File: config.mk
export PLATFORM = asap7
export DESIGN_NAME = reg_share_arb
export DESIGN_NICKNAME = d
export VERILOG_FILES = /design/src/rtl/reg_arb_defs.sv /design/src/rtl/register.sv /design/src/rtl/reg_share_arb.sv
export SDC_FILE = /design/constraint.sdc
export NUM_CORES = 1
export LEC_CHECK = 0
export BUFFER_PORTS_ARGS = -buffer_cell BUFx2_ASAP7_75t_R
export CAP_MARGIN = 20
export CORE_UTILIZATION = 46
export CORNER = TC
export CTS_CLUSTER_DIAMETER = 20
export DETAILED_ROUTE_END_ITERATION = 7
export GPL_TIMING_DRIVEN = 0
export PLACE_DENSITY = 0.79
export REMOVE_ABC_BUFFERS = 1
export SYNTH_ARGS = -nofsm -noshare
export SYNTH_HDL_FRONTEND = slang
export SYNTH_HIERARCHICAL = 1
export SYNTH_MINIMUM_KEEP_SIZE = 0
export SYNTH_SLANG_ARGS = --single-unit
File: constraint.sdc
# times in ps, capacitances in fF
create_clock -name clk -period 187 [get_ports clk]
set_input_delay 9.35 -clock clk [delete_from_list [all_inputs] [get_ports clk]]
set_output_delay 9.35 -clock clk [all_outputs]
set_load 1 [all_outputs]
File: src/rtl/reg_arb_defs.sv
// reg_arb_defs: shared definitions for the two-requester register arbiter.
//   state_t   - FSM encodings (2'd3 is unused and decodes to IDLE)
//   REQ0/REQ1 - requester index constants
//   rr_pick   - round-robin selection among pending requests
package reg_arb_defs;

  typedef enum logic [1:0] {
    ST_IDLE    = 2'd0,
    ST_WRITE   = 2'd1,
    ST_RELEASE = 2'd2
  } state_t;

  localparam logic REQ0 = 1'b0;
  localparam logic REQ1 = 1'b1;

  // On a tie the requester that did not write last wins.
  function automatic logic rr_pick(input logic r0, input logic r1, input logic last_sel);
    if (r0 && r1) return ~last_sel;
    else if (r1)  return REQ1;
    else          return REQ0;
  endfunction

endpackage

File: src/rtl/register.sv
// register: plain WIDTH-bit storage element with write enable.
//   clk   - rising-edge clock
//   wr_en - load d_mux at the next edge
//   d_mux - write data
//   z     - stored value
// Holds no reset of its own; the owner clears it by writing zero.
module register #(
  parameter int WIDTH = 32
) (
  output logic [WIDTH-1:0] z,
  input  logic [WIDTH-1:0] d_mux,
  input  logic             clk,
  input  logic             wr_en
);

  always_ff @(posedge clk) begin
    if (wr_en) z <= d_mux;
  end

endmodule

File: src/rtl/reg_share_arb.sv
// reg_share_arb: round-robin arbiter serializing writes from two four-phase
// requesters into one shared register.
//   clk, rst_n    - clock, synchronous active-low reset
//   req0/d0       - requester 0 request and write data
//   req1/d1       - requester 1 request and write data
//   gnt0/gnt1     - registered grants, never both high
//   z             - shared register contents
//   owner         - requester of the most recent write
//   busy          - FSM not in IDLE
//   wcount        - completed writes, wraps modulo 2^CW
//
// state   | meaning
// IDLE    | waiting for a request, arbitrates pending reqs
// WRITE   | one cycle, register loads d[sel]
// RELEASE | grant held until req[sel] drops
module reg_share_arb
  import reg_arb_defs::*;
#(
  parameter int WIDTH = 32,
  parameter int CW    = 8
) (
  input  logic             clk,
  input  logic             rst_n,
  input  logic             req0,
  input  logic [WIDTH-1:0] d0,
  input  logic             req1,
  input  logic [WIDTH-1:0] d1,
  output logic             gnt0,
  output logic             gnt1,
  output logic [WIDTH-1:0] z,
  output logic             owner,
  output logic             busy,
  output logic [CW-1:0]    wcount
);

  state_t           state;
  logic             sel;
  logic             last;
  logic             nxt_sel;
  logic             wr_en;
  logic [WIDTH-1:0] d_mux;

  assign nxt_sel = rr_pick(req0, req1, last);

  // Reset clears z by forcing a write of zero through the normal port,
  // which also discards any write in flight at that edge.
  assign wr_en = !rst_n || (state == ST_WRITE);
  assign d_mux = !rst_n ? '0 : (sel ? d1 : d0);

  register #(.WIDTH(WIDTH)) u_reg (
    .z     (z),
    .d_mux (d_mux),
    .clk   (clk),
    .wr_en (wr_en)
  );

  assign busy = (state == ST_WRITE) || (state == ST_RELEASE);

  always_ff @(posedge clk) begin
    if (!rst_n) begin
      state  <= ST_IDLE;
      sel    <= REQ0;
      last   <= REQ1;
      owner  <= REQ0;
      wcount <= '0;
      gnt0   <= 1'b0;
      gnt1   <= 1'b0;
    end else begin
      case (state)
        ST_WRITE: begin
          owner  <= sel;
          last   <= sel;
          wcount <= wcount + 1'b1;
          state  <= ST_RELEASE;
        end
        ST_RELEASE: begin
          if (!(sel ? req1 : req0)) begin
            gnt0  <= 1'b0;
            gnt1  <= 1'b0;
            state <= ST_IDLE;
          end
        end
        default: begin
          // Covers IDLE and the unused encoding.
          if (req0 || req1) begin
            sel   <= nxt_sel;
            gnt0  <= (nxt_sel == REQ0);
            gnt1  <= (nxt_sel == REQ1);
            state <= ST_WRITE;
          end else begin
            state <= ST_IDLE;
          end
        end
      endcase
    end
  end

endmodule

* Word level (Yosys, flattened, before mapping) *
Cells that the tools add are included.

storage, ports and cells
  bits in registers = 47
  input port bits = 68
  output and inout port bits = 44

operators by class
  add/subtract/negate cells = 1
  bitwise operators = 4
  eq/ne operators = 3
  mux-type cells = 12
  reduce and logical (&&, ||, !) cells = 9

operator list
  kind                 number
  $mux 32              1
  $add 8x1->8 const B  1
  $mux 1               7
  $not 1->1            4
  $pmux 1 s2           2
  $pmux 2 s2           1
  $logic_or 1x1->1     3
  $reduce_and 3->1     1
  $eq 2x1->1 const B   1
  $eq 2x2->1 const B   1
  $mux 2               1
  $ne 2x2->1 const B   1
  $reduce_and 2->1     1
  $reduce_bool 2->1    1
  $reduce_or 2->1      1
  $logic_and 1x1->1    1
  $logic_not 1->1      1

* Logic depth before layout (Yosys ltp) *
Gate-level depths: netlist (run 1).

  word-level depth = 5
  gate-level depth with buffers = 8
  depth with buffers taken out = 5

* Hierarchy *
The synthesis (run 1) kept the hierarchy.

by module, submodules not included
  module         cells an instance  instances  area an instance (sq um)
  reg_share_arb  190                1          19.552
  register       135                1          18.050

* Worst setup path after synthesis (run 1) *
OpenSTA, ideal clock, no wires.

  path kind = reg-to-reg
  from = register wcount[0]
  to = register wcount[7]
  clock period less this slack = 216.5 ps
  slack = -29.5 ps
  path buffers = 0
  required time = 181.3 ps
  cell stages (with the launch flop) = 5
  library setup time = 5.7 ps
  data arrival time = 210.8 ps
  path through = DFFHQNx1 -> OR3x1 -> OR5x1 -> OR3x1 -> AO21x2

on the way
  cells in the longest elaborated chain, start to end = 1

RTL lines
  what                      RTL line             RTL
  start: declaration        reg_share_arb.sv:33  output logic [CW-1:0] wcount
  start signal: assignment  reg_share_arb.sv:73  wcount <= wcount + 1'b1;
  $add 8x1->8               reg_share_arb.sv:73

No other way between the ends.
A chain may end at the register's enable or synchronous reset.

* Worst setup path after layout (run 1) *
  from = register state[0]
  to = register wcount[7]

on the way
  cells in the longest elaborated chain, start to end = 1

RTL lines
  what                      RTL line             RTL
  start: declaration        reg_share_arb.sv:36  state_t state;
  start signal: assignment  reg_share_arb.sv:61  state <= ST_IDLE;
  start signal: assignment  reg_share_arb.sv:74  state <= ST_RELEASE;
  start signal: assignment  reg_share_arb.sv:80  state <= ST_IDLE;
  $eq 2x1->1                reg_share_arb.sv:69  case (state)

No other way between the ends.

==> summary by stage, run 1 <==
STA
After layout, the worst setup slack is -37.4 ps. The max-slew violation count is 0. The shortest period the worst path allows is 224 ps.

The highest achievable clock rate is 4.46 GHz. The number of hold violations in the final report is 0. The setup skew after layout is 4.58 ps.

Setup violations remaining at the end of the flow were counted as 47. Setup repair after global routing could not meet its margin everywhere. For the pin with the worst max-slew slack, the measured transition is 169 ps. The worst slew margin relative to its limit is 0.470. The tightest hold path in the finished design has a slack of 3.09 ps. The fraction of the cycle the final worst path needs is 1.20.

Floorplan
In this run the core area contains 33 standard-cell rows. The floorplan step defined a die boundary enclosing 122 um2. The height of the die is 11.0 um.

During I/O placement, the number of pins put on the boundary was 112. For this configuration, the core starts out at a cell density of 0.471. The placeable core area is 79.9 um2. From left edge to right edge, the die measures 11.0 um.

Synthesis
The most used flip-flop cell after synthesis is DFFHQNx1_ASAP7_75t_R. The Yosys step of the flow raised 33 warnings. Synthesis produced 325 cells.

The cell area that synthesis handed to floorplanning was 37.6 um2. After synthesis, the netlist uses 26 different library cells. The sequential area share after synthesis is 0.364. The number of register bits inferred by synthesis is 47. A synthesized cell averages 0.116 um2. The share of synthesized flip-flops with an asynchronous set or reset is 0.

Place
Counting tap cells, the placed design contains a total of 487 instances. The global placer's final weighted congestion is 0.523. The HPWL after detailed placement is 561 um. The post-place instance area is 46.1 um2. The number of buffer cells added on primary ports is 111.

Clocking
In this run the clock root is driven by a BUFx2_ASAP7_75t_R. The clock reaches the later pin of the worst-skew pair after 55 ps. The clock passes through at most 2 buffers.

The number of CTS-inserted buffers is 5. CTS saw 47 sinks. The post-CTS clock slew at the launch and capture registers of the worst setup and hold paths is 42 ps. The H-tree was split into 2 levels. The CTS tree is built.

Cells and area
After filler insertion, the fill cell instance count of the layout stands at 440. The total non-filler cell area in the finished layout is 53.2 um2. From synthesis to final layout, the design area changed by 41.5%. In the layout the commonest cells are BUFx2_ASAP7_75t_R (121), AND2x2_ASAP7_75t_R (50), DFFHQNx1_ASAP7_75t_R (44), INVx1_ASAP7_75t_R (43), AO21x1_ASAP7_75t_R (43). After the flow finishes, the layout carries non-filler instances totaling 530. The leading cell type in the layout, fill and taps excluded is BUFx2_ASAP7_75t_R. The final net count is 531. The diode insertion count for antenna repair is 0. The fraction of layout instances using a drive strength above 1 is 0.610.

Detailed routing
The first-pass iteration count of the detailed router is 3. The detailed router placed 3,091 vias in this run. The number of design-rule violations left by the first detailed-router iteration is 54.

The total wire length is 877 um. Using the TritonRoute via totals, the vias-per-cell ratio works out to 5.83. The count of unresolved DRC violations after routing is 0. The number of nets with antenna violations after routing is 0. After detailed routing, the average wire length per cell comes to 1.65 um.

Critical path
The slowest cell on the critical path is DFFHQNx2_ASAP7_75t_R. The worst-path maximum fanout is 6. The element type at the critical path end is a flop. The startpoint of the lowest-slack register-to-register path is state[0]. By instance count, the cell type seen most on the critical path is BUFx6f_ASAP7_75t_R. The delay contributed by the slowest stage of the critical path is 74 ps. STA classifies the critical path startpoint as a flop. The signal on the critical path passes through BUFx6f -> BUFx6f -> OR5x1 -> OR3x1 -> AO21x2. Tracing the worst setup path back leads to its startpoint at state[0]. STA puts the critical path data arrival time at 283 ps. The category of the most critical setup path is reg -> reg. For the worst setup path, the data required time is 245 ps.

Global route
The via count of the first global-routing pass is 3,092. Across every metal layer, demand over resource in global routing totals 0.0850. The first global-routing pass estimated 1.37 mm of wire. The total grt overflow is 0. Entering global routing, the biggest net connects 50 pins.

Power
The worst voltage drop across the vdd grid is 0.00443 V. In this run the static leakage power is 52.7 nW. Dividing total power by cell area gives a power density of 16,400 mW/mm2.

Hold path
The worst hold path begins at d1[1]. The worst min-delay path class is in -> reg.

Flow run
The tool flagged a number of max-cap violations equal to 0.

Run status
The flow ran to the end, but the final reports show violations. The checks that failed: negative setup slack.
## report_power, final
group	switching [mW]	total (mW)	leakage [nW]	internal, mW
sequential	0.0269	0.376	10.8	0.349
clock	0.0957	0.157	0.861	0.0617
combinational	0.131	0.340	41.0	0.208
## logic make-up (layout without fill, tap and decap cells)
| group | after synthesis | count (layout) | share of synthesized area |
|---|---|---|---|
| AND/OR/NAND/NOR | 124 | 124 | 0.295 |
| AO/OA/AOI/OAI | 83 | 83 | 0.212 |
| buffers and inverters | 68 | 207 | 0.116 |
| flip-flops | 47 | 47 | 0.364 |
| XOR/XNOR | 3 | 3 | 0.0128 |
## through the flow
stage          setup WS [ps]  TNS, ps  power (mW)   util
3_5_place_dp            -256    -8559       0.653  0.577
4_1_cts                -32.7    -1174       0.863  0.649
5_1_grt                -37.7    -1446       0.901  0.666
3_3_place_gp            -271    -9772       0.644  0.569
6_report               -37.4    -1287       0.873  0.666
2_1_floorplan           -222    -7710       0.562      -
## critical path: cells and delay by family (launching register included)
family                 cells  cell delay [ps]
AND/OR/NAND/NOR            2               85
flip-flops                 1               74
buffers and inverters      2               42
AO/OA/AOI/OAI              1               25
## state kept, by name, indices dropped and copies added (netlist names)
register	flops
gnt0	1
gnt1	1
last	1
owner	1
sel	1
state	2
u_reg/z	32
wcount	8
## synth_stat cells, types with 2 or more instances
| cell type | count | share of area |
|---|---|---|
| BUFx3_ASAP7_75t_R | 4 | 0.0093 |
| AND3x1_ASAP7_75t_R | 3 | 0.0070 |
| AND2x2_ASAP7_75t_R | 73 | 0.17 |
| AO32x1_ASAP7_75t_R | 2 | 0.0062 |
| NAND2x1_ASAP7_75t_R | 5 | 0.012 |
| XNOR2x2_ASAP7_75t_R | 3 | 0.013 |
| BUFx2_ASAP7_75t_R | 11 | 0.021 |
| AND3x2_ASAP7_75t_R | 2 | 0.0054 |
| OR3x1_ASAP7_75t_R | 3 | 0.0070 |
| AND5x1_ASAP7_75t_R | 2 | 0.0062 |
| DFFHQNx1_ASAP7_75t_R | 47 | 0.36 |
| AO21x1_ASAP7_75t_R | 43 | 0.10 |
| AO21x2_ASAP7_75t_R | 29 | 0.079 |
| INVx1_ASAP7_75t_R | 48 | 0.056 |
| BUFx12f_ASAP7_75t_R | 4 | 0.028 |
| OA21x2_ASAP7_75t_R | 4 | 0.011 |
| AOI21x1_ASAP7_75t_R | 2 | 0.0062 |
| NOR2x1_ASAP7_75t_R | 32 | 0.074 |
## area by class of cell
type | instances | area, um2 | share of cell area
flip-flops and latches | 47 | 13.8 | 0.259
multi-input cells | 210 | 21.1 | 0.396
inverters | 49 | 2.36 | 0.0444
clock buffers | 7 | 0.685 | 0.0129
repair inverters | 1 | 0.0875 | 0.00164
repair buffers | 149 | 13.3 | 0.249
well taps | 66 | 1.92 | 0.0362
clock inverters | 1 | 0.0729 | 0.00137
## metal layers
layer / wire [um] / GRT usage
M2: 333 / 0.176
M3: 421 / 0.176
M4: 72 / 0.0315
M5: 50 / 0.0307
M6: 0 / 0
M7: 0 / 0
## repair_timing
item | CTS | global route
pin swaps | 50 | 28
hold buffers | 4 | 5
setup buffers | 16 | 8
endpoints found under the hold margin | 4 | 5
cloned | 3 | 0
gates resized for setup | 60 | 10
setup endpoints to repair | 49 | 47
## final timing paths
check,endpoint,slack (ps),cells past startpoint
max,wcount[7],-37,5
min,u_reg/z[1],3,4
max reg2reg,wcount[7],-37,5
min reg2reg,gnt1,67,2
Note: power is estimated with default switching activity, not from simulation.
==> inputs of run 2 (changes only) <==
--- a/config.mk
+++ b/config.mk
@@ -7,15 +7,13 @@
 export LEC_CHECK = 0
 export BUFFER_PORTS_ARGS = -buffer_cell BUFx2_ASAP7_75t_R
 export CAP_MARGIN = 20
-export CORE_UTILIZATION = 46
+export CORE_UTILIZATION = 44
 export CORNER = TC
 export CTS_CLUSTER_DIAMETER = 20
 export DETAILED_ROUTE_END_ITERATION = 7
 export GPL_TIMING_DRIVEN = 0
-export PLACE_DENSITY = 0.79
+export PLACE_DENSITY = 0.77
 export REMOVE_ABC_BUFFERS = 1
 export SYNTH_ARGS = -nofsm -noshare
 export SYNTH_HDL_FRONTEND = slang
-export SYNTH_HIERARCHICAL = 1
-export SYNTH_MINIMUM_KEEP_SIZE = 0
 export SYNTH_SLANG_ARGS = --single-unit
==> run 2 against run 1 <==
Net effect: die area down 5.9%; critical path type unchanged; first-iteration DRC count is 52% lower; largest cell class is now buffers; critical path depth up 1; register-to-register slack improved by 7 ps; non-clock buffer count increased by 127; the run still ends with negative setup slack unresolved; cell count is 11% higher.
==> summary by stage, run 2 <==
Cells and area
Ranked by flip-flop count, first place goes to u_reg.z. The largest registers in the layout are u_reg.z x32, wcount x8, state x2. The register with the most flip-flops in the layout has 32 of them.

The utilization of the core after routing is 0.800. The final net count is 593. The number of non-filler instances in the completed layout is 588. Leaving out fill and tap cells, the most frequent cell in the layout is BUFx2_ASAP7_75t_R. The post-synthesis to final-layout area growth is 73.4%. In the layout the commonest cells are BUFx2_ASAP7_75t_R (242), DFFHQNx1_ASAP7_75t_R (45), INVx1_ASAP7_75t_R (43), AND2x2_ASAP7_75t_R (38). Of the cells placed in the final design, the portion with a size suffix greater than 1 is 0.662.

The total non-filler cell area in the finished layout is 57.9 um2. The diode insertion count for antenna repair is 0.

Detailed routing
In the routed layout, each cell is associated on average with a via count of 5.87. After the first detailed-routing iteration, the DRC count stood at 26. For this run, design rule violations remaining after detail routing come to 0.

The total via count in the routed design is 3,454. The final layout contains routed wiring with a total length of 1.06 mm. The first-pass iteration count of the detailed router is 3.

The number of nets with antenna violations after routing is 0. The routed length per placed instance is 1.80 um.

STA
The highest achievable clock rate is 4.60 GHz. The worst slew margin relative to its limit is 0.771. The final worst setup slack is -30.5 ps. Setup repair after global routing could not meet its margin everywhere. The setup skew after layout is 5.63 ps. The fraction of the cycle the final worst path needs is 1.16. Subtracting the final worst setup slack from the clock period gives 217 ps. The accumulated negative setup slack is -1066 ps.

The number of hold violations in the final report came to 0. The max-slew violation count is 0. Setup violations remaining at the end of the flow were counted as 47. At the pin with the least slew margin, the transition time is 73.3 ps.

Floorplan
In this run the standard cell core region covers 72.3 um2. The I/O pin total is 112. The floorplan die area is 115 um2. The initial standard-cell utilization of the core is 0.462. The die boundary width is 10.7 um. After floorplanning, the core was divided into 31 placement rows. The height of the die is 10.7 um.

Hold path
The path class of the tightest hold or removal check is in -> reg.

Clocking
The H-tree generated during clock tree synthesis spans 2 levels. The number of buffers on the longest clock path is 2. For the worst-skew pair, the clock arrives at the later sink with an insertion delay of 56 ps. The root buffer cell is BUFx2_ASAP7_75t_R. TritonCTS built the clock tree.

After clock tree synthesis, the clock-pin slew on the worst setup and hold paths is 44 ps. The clock drives 47 sinks. The number of clock buffers added by TritonCTS is 5.

Global route
The all-layer global routing usage is 0.107. The largest net degree at the start of global routing is 18. After global routing the overflow that remains totals 0. The via count of the first global-routing pass was 3,340.

The wire length of the first global-routing pass is 1.55 mm.

Synthesis
The most used flip-flop cell after synthesis is DFFHQNx1_ASAP7_75t_R. The share of synthesized area in the top cell type comes to 0.410. Yosys attributes the largest share of cell area to DFFHQNx1_ASAP7_75t_R (41%), OAI22x1_ASAP7_75t_R (14%), AOI21x1_ASAP7_75t_R (11%).

The share of synthesized flip-flops with an asynchronous set or reset is 0. The sequential area share after synthesis is 0.410. In this run, synthesis produced a sequential element count of 47. The most instantiated library cell after synthesis is DFFHQNx1_ASAP7_75t_R. The warning count from the yosys run is 1. Counting instances in the post-synthesis netlist gives the leading cell types as DFFHQNx1_ASAP7_75t_R (47), INVx1_ASAP7_75t_R (45), AND2x2_ASAP7_75t_R (39).

The cell type with the largest total area after synthesis is DFFHQNx1_ASAP7_75t_R. The number of distinct library cells after synthesis is 21. Counting every instance in the synthesized netlist gives 257. The average cell area after synthesis is 0.130 um2. After synthesis the cells add up to 33.4 um2.

Power
Power spread over the standard cell area amounts to 14,600 mW/mm2. For this design the static power due to leakage is 56.0 nW. The worst-case IR drop observed on VDD is 0.00652 V.

Critical path
For this design, the slowest cell found on the critical path is DFFHQNx1_ASAP7_75t_R. The cell that appears most often on the critical path is OA21x2_ASAP7_75t_R. STA classifies the critical path endpoint as a flop. The worst-path maximum fanout is 4. The category of the most critical setup path is reg -> reg.

Traced cell by cell, the critical path runs through BUFx3 -> XNOR2x1 -> BUFx6f -> OA21x2 -> AND3x1 -> OA21x2. The required time of the critical path is 232 ps. The worst setup path is launched from a flop. The family of cells with the greatest summed delay on the critical path is flip-flops. Together, buffers and inverters on the worst path number 2. The data arrival at the endpoint of the critical path is 263 ps. The delay contributed by the slowest stage of the critical path is 63 ps.

Run status
The flow ran to the end, but the final reports show violations. The final reports fail on negative setup slack.

Place
In this run the cell area measured after placement is 43.0 um2. After legalization and detailed placement, the total HPWL measured 551 um. OpenSTA, run right after detailed placement, puts the worst setup slack at -235 ps. The number of buffer cells added on primary ports is 111.

The placed instance count is 420. The congestion estimate from routability-driven global placement came to 0.509.

Flow run
The max capacitance violation total is 0.
[run 2: changes by cell type after synthesis, sizes merged, moves of 30 or more]
| cell | change |
|---|---|
| AO21 | -68 |
| OAI22 | +32 |
| AND2 | -34 |
| AOI21 | +30 |
| NOR2 | -32 |
[run 2: worst paths after layout]
check                    from          end  slack (ps)  cells past startpoint
setup / recovery     state[1]         gnt0         -30                      6
hold / removal          d0[5]   u_reg.z[5]         0.7                      5
setup reg to reg     state[1]         gnt0         -30                      6
hold reg to reg   u_reg.z[29]  u_reg.z[29]          50                      1
[run 2: report_power, final]
group,leakage [nW],switching (mW),internal (mW),total [mW]
Combinational,44.6,0.145,0.185,0.330
Sequential,10.6,0.0184,0.338,0.356
Clock,0.861,0.0956,0.0617,0.157
Total,56.0,0.259,0.585,0.844
[run 2: area by class of cell]
cell class / count / area [um2]
Timing Repair Buffer: 276 / 22.6
Inverter: 48 / 2.33
Clock buffer: 7 / 0.685
Multi-Input combinational cell: 146 / 16.5
Clock inverter: 1 / 0.0729
Sequential cell: 47 / 13.7
Timing Repair inverter: 1 / 0.117
Fill cell: 299 / 14.4
Tap cell: 62 / 1.81
[run 2: what timing repair did]
action,CTS,global route
pin swaps,9,4
hold buffers,102,27
gates resized for setup,38,6
setup buffers,20,9
cloned,3,0
setup endpoints to repair,47,50
endpoints found under the hold margin,46,16
[run 2: worst reg2reg max path, stage delays in order (launching register included)]
cell	delay (ps)
DFFHQNx1_ASAP7_75t_R	63
BUFx3_ASAP7_75t_R	26
XNOR2x1_ASAP7_75t_R	28
BUFx6f_ASAP7_75t_R	22
OA21x2_ASAP7_75t_R	23
AND3x1_ASAP7_75t_R	24
OA21x2_ASAP7_75t_R	21
[run 2: per-stage QoR]
step / power [mW] / hold slack [ps]
4_1_cts: 0.821 / -18.1
5_1_grt: 0.868 / 0.455
6_report: 0.844 / 0.666
3_3_place_gp: 0.578 / 36.2
2_1_floorplan: 0.509 / 5.43
3_5_place_dp: 0.589 / 36.4
[run 2: routing by layer]
layer	GRT usage	routed length, um	vias up	part of all wire
M1	-	-	1373	-
M6	0	0	0	0
M7	0	0	-	0
M4	0.0332	129	62	0.12
M2	0.213	323	1760	0.31
M5	0.0356	59	0	0.056
M3	0.234	545	259	0.52
[run 2: cell families after synthesis]
family	count (synthesis)	synth area share
buffers and inverters	64	0.102
and+or+nand+nor	61	0.162
xor gates and xnor gates	4	0.0201
AOI/OAI and AO/OA	81	0.305
DFF	47	0.410
==> inputs of run 3 (changes only) <==
--- a/config.mk
+++ b/config.mk
@@ -7,13 +7,16 @@
 export LEC_CHECK = 0
 export BUFFER_PORTS_ARGS = -buffer_cell BUFx2_ASAP7_75t_R
 export CAP_MARGIN = 20
-export CORE_UTILIZATION = 44
+export CORE_UTILIZATION = 46
 export CORNER = TC
 export CTS_CLUSTER_DIAMETER = 20
 export DETAILED_ROUTE_END_ITERATION = 7
 export GPL_TIMING_DRIVEN = 0
-export PLACE_DENSITY = 0.77
+export PLACE_DENSITY = 0.79
 export REMOVE_ABC_BUFFERS = 1
+export SLEW_MARGIN = 20
 export SYNTH_ARGS = -nofsm -noshare
 export SYNTH_HDL_FRONTEND = slang
+export SYNTH_HIERARCHICAL = 1
+export SYNTH_MINIMUM_KEEP_SIZE = 0
 export SYNTH_SLANG_ARGS = --single-unit
==> run 3 against run 2 <==
Net effect: the flow still finishes with violations (negative setup slack); count of clock-buffer cells in the layout stayed put; global-route usage is 2.2 points lower; cell count is 7.1% lower; combinational power is 12% higher; critical path depth stayed put; register-to-register slack worse by 7 ps; critical endpoint is now u_reg/z[19]; largest power group unchanged.
==> summary by stage, run 3 (synthesis results as in run 1) <==
STA
The shortest period the worst path allows is 224 ps. Setup repair after global routing could not meet its margin everywhere. Clock skew on the completed layout was measured at 5.24 ps.

The number of setup violations in the final report is 47. The accumulated negative setup slack is -1380 ps. The worst slew margin relative to its limit is 0.459. Once routing completed, OpenROAD measured the worst setup slack at -37.0 ps.

The fraction of the cycle the final worst path needs is 1.20. The number of hold violations in the final report was 0. The max-slew violation count was 0. Derived from the worst setup path, the maximum achievable clock frequency is 4.46 GHz.

At the pin with the least slew margin, the transition time is 173 ps.

Critical path
The data arrival at the endpoint of the critical path is 268 ps. In this run the worst path has a maximum fanout of 6. By startpoint and endpoint, the worst setup path is classified as reg -> reg.

The required time of the critical path is 231 ps. The element type at the critical path end is a flop. The type of element launching the critical path is a flop.

Run status
The run finished, with violations left. The checks that failed: negative setup slack.

Global route
The largest net degree at the start of global routing is 50. Across every metal layer, demand over resource in global routing totals 0.0854. The total grt overflow is 0. The wire length of the first global-routing pass is 1.37 mm.

The via count of the first global-routing pass was 3,139.

Detailed routing
Once detail routing completed, the nets flagged for antenna violations numbered 0. The final route contains 3,216 vias. The first detailed-routing pass ran for 2 iterations. For this block, the initial DRC count from the detailed router was 65.

Dividing the detail-routed wire length by the instance count gives 1.69 um. Wires add up to 922 um. Using the TritonRoute via totals, the vias-per-cell ratio works out to 5.89. After detailed routing, the number of remaining DRC violations is 0.

Cells and area
The top cell types in the final layout, fill and taps aside, are BUFx2_ASAP7_75t_R (124), AND2x2_ASAP7_75t_R (61), INVx1_ASAP7_75t_R (44), DFFHQNx1_ASAP7_75t_R (44), AO21x1_ASAP7_75t_R (43). The area growth from synthesis to layout is 47.8%. After the last flow step, the layout net total stands at 547. The largest registers in the layout are u_reg/z x32, wcount x8, state x2. Of the cells placed in the final design, the portion with a size suffix greater than 1 is 0.627. The library cell used most frequently in the layout, excluding fill and tap cells, is BUFx2_ASAP7_75t_R.

Counting flops per register, the top entry is u_reg/z. The number of flip-flops in the largest register is 32. The fill cell instance count of the final layout is 408.

The number of antenna diodes in the final layout is 0. For this run, the share of the core covered by cells in the final layout is 0.696.

Clocking
After clock tree synthesis, the clock-pin slew on the worst setup and hold paths is 44 ps. For this design, the sink count on the clock tree is 47. The number of buffers on the longest clock path is 2.

TritonCTS built the clock tree. Buffers inserted during clock tree synthesis total 5. The cell sitting at the root of the clock tree is a BUFx2_ASAP7_75t_R.

In this run the number of H-tree levels came out at 2. The later pin in the worst-skew pair is clocked with a latency of 56 ps.

Floorplan
After floorplanning, the core was divided into 33 placement rows. For this design the top-level I/O count stands at 112. From bottom edge to top edge, the die measures 11.0 um. The die covers 122 um2.

In this run the standard cell core region covers 79.9 um2. The die boundary width is 11.0 um. The initial standard-cell utilization of the core is 0.471.

Power
The analysis attributes to cell leakage a power of 57.4 nW. VDD sags by at most 0.00489 V. The power density normalized to cell area is 16,300 mW/mm2.

Place
The HPWL after detailed placement is 559 um. In this run the tool buffered the top-level ports with 111 buffer cells. Routability-driven placement finished with a final weighted congestion of 0.523.

Flow run
The max capacitance violation total is 0.

Hold path
The worst hold path belongs to the class in -> reg.
run 3: cell count changes in the layout (fill, tap and decap cells not counted), moves of 6 or more:
cell                 delta
NOR2x1_ASAP7_75t_R     +29
BUFx3_ASAP7_75t_R       -6
OAI22x1_ASAP7_75t_R    -32
BUFx12f_ASAP7_75t_R     +6
AND2x2_ASAP7_75t_R     +23
BUFx2_ASAP7_75t_R     -118
AO21x2_ASAP7_75t_R     +29
AND2x4_ASAP7_75t_R     +11
AO21x1_ASAP7_75t_R     +39
AOI21x1_ASAP7_75t_R    -30
run 3: power breakdown:
group | switching, mW | internal, mW
Clock | 0.0961 | 0.0617
Sequential | 0.0269 | 0.349
Combinational | 0.141 | 0.229
run 3: metrics by stage:
stage,cells,hold WS [ps],total power [mW],instance area [um2],setup slack [ps]
after floorplan,306,5.43,0.562,35.4,-222
after global placement,483,46.1,0.644,45.4,-271
after detailed placement,488,46.9,0.653,46.1,-258
after CTS,527,0.263,0.871,52.5,-33.2
after global routing,546,0.683,0.933,55.6,-39.6
final,546,3.54,0.905,55.6,-37.0
run 3: path summary, 6_finish.rpt:
kind	cells after the start	startpoint	slack, ps	end
worst min register to register	2	wcount[4]	69	wcount[4]
worst min-delay path	4	d1[12]	4	u_reg/z[12]
worst max-delay path	6	state[0]	-37	u_reg/z[19]
worst max register to register	6	state[0]	-37	u_reg/z[19]
run 3: critical path, stage by stage, from the launching register on:
cell                  delay [ps]
DFFHQNx2_ASAP7_75t_R          74
INVx2_ASAP7_75t_R             23
NAND2x2_ASAP7_75t_R           15
NAND2x2_ASAP7_75t_R           19
BUFx6f_ASAP7_75t_R            28
BUFx4_ASAP7_75t_R             29
AO21x2_ASAP7_75t_R            22
run 3: final cells by class:
class | count | area [um2] | share of cell area
timing repair buffer | 163 | 15.7 | 0.282
clock buffer | 7 | 0.685 | 0.0123
tap | 66 | 1.92 | 0.0346
timing repair inverter | 3 | 0.379 | 0.00682
sequential | 47 | 13.8 | 0.248
clock inverter | 1 | 0.0729 | 0.00131
inverter | 49 | 2.39 | 0.0430
multi-input combinational | 210 | 20.7 | 0.372
run 3: timing repair:
action	4_1_cts	5_1_grt
resized for setup	54	32
hold endpoints to repair	5	7
cloned	5	4
pin swaps	12	11
endpoints found under the setup margin	49	52
hold buffers	5	7
setup buffers	21	8
run 3: metal layers:
layer | share of wire | GRT usage | wire, um | vias to the layer above
M3 | 0.48 | 0.177 | 443 | 197
M4 | 0.086 | 0.0302 | 79 | 64
M7 | 0 | 0 | 0 | -
M5 | 0.053 | 0.0307 | 49 | 0
M1 | - | - | - | 1326
M6 | 0 | 0 | 0 | 0
M2 | 0.38 | 0.178 | 350 | 1629
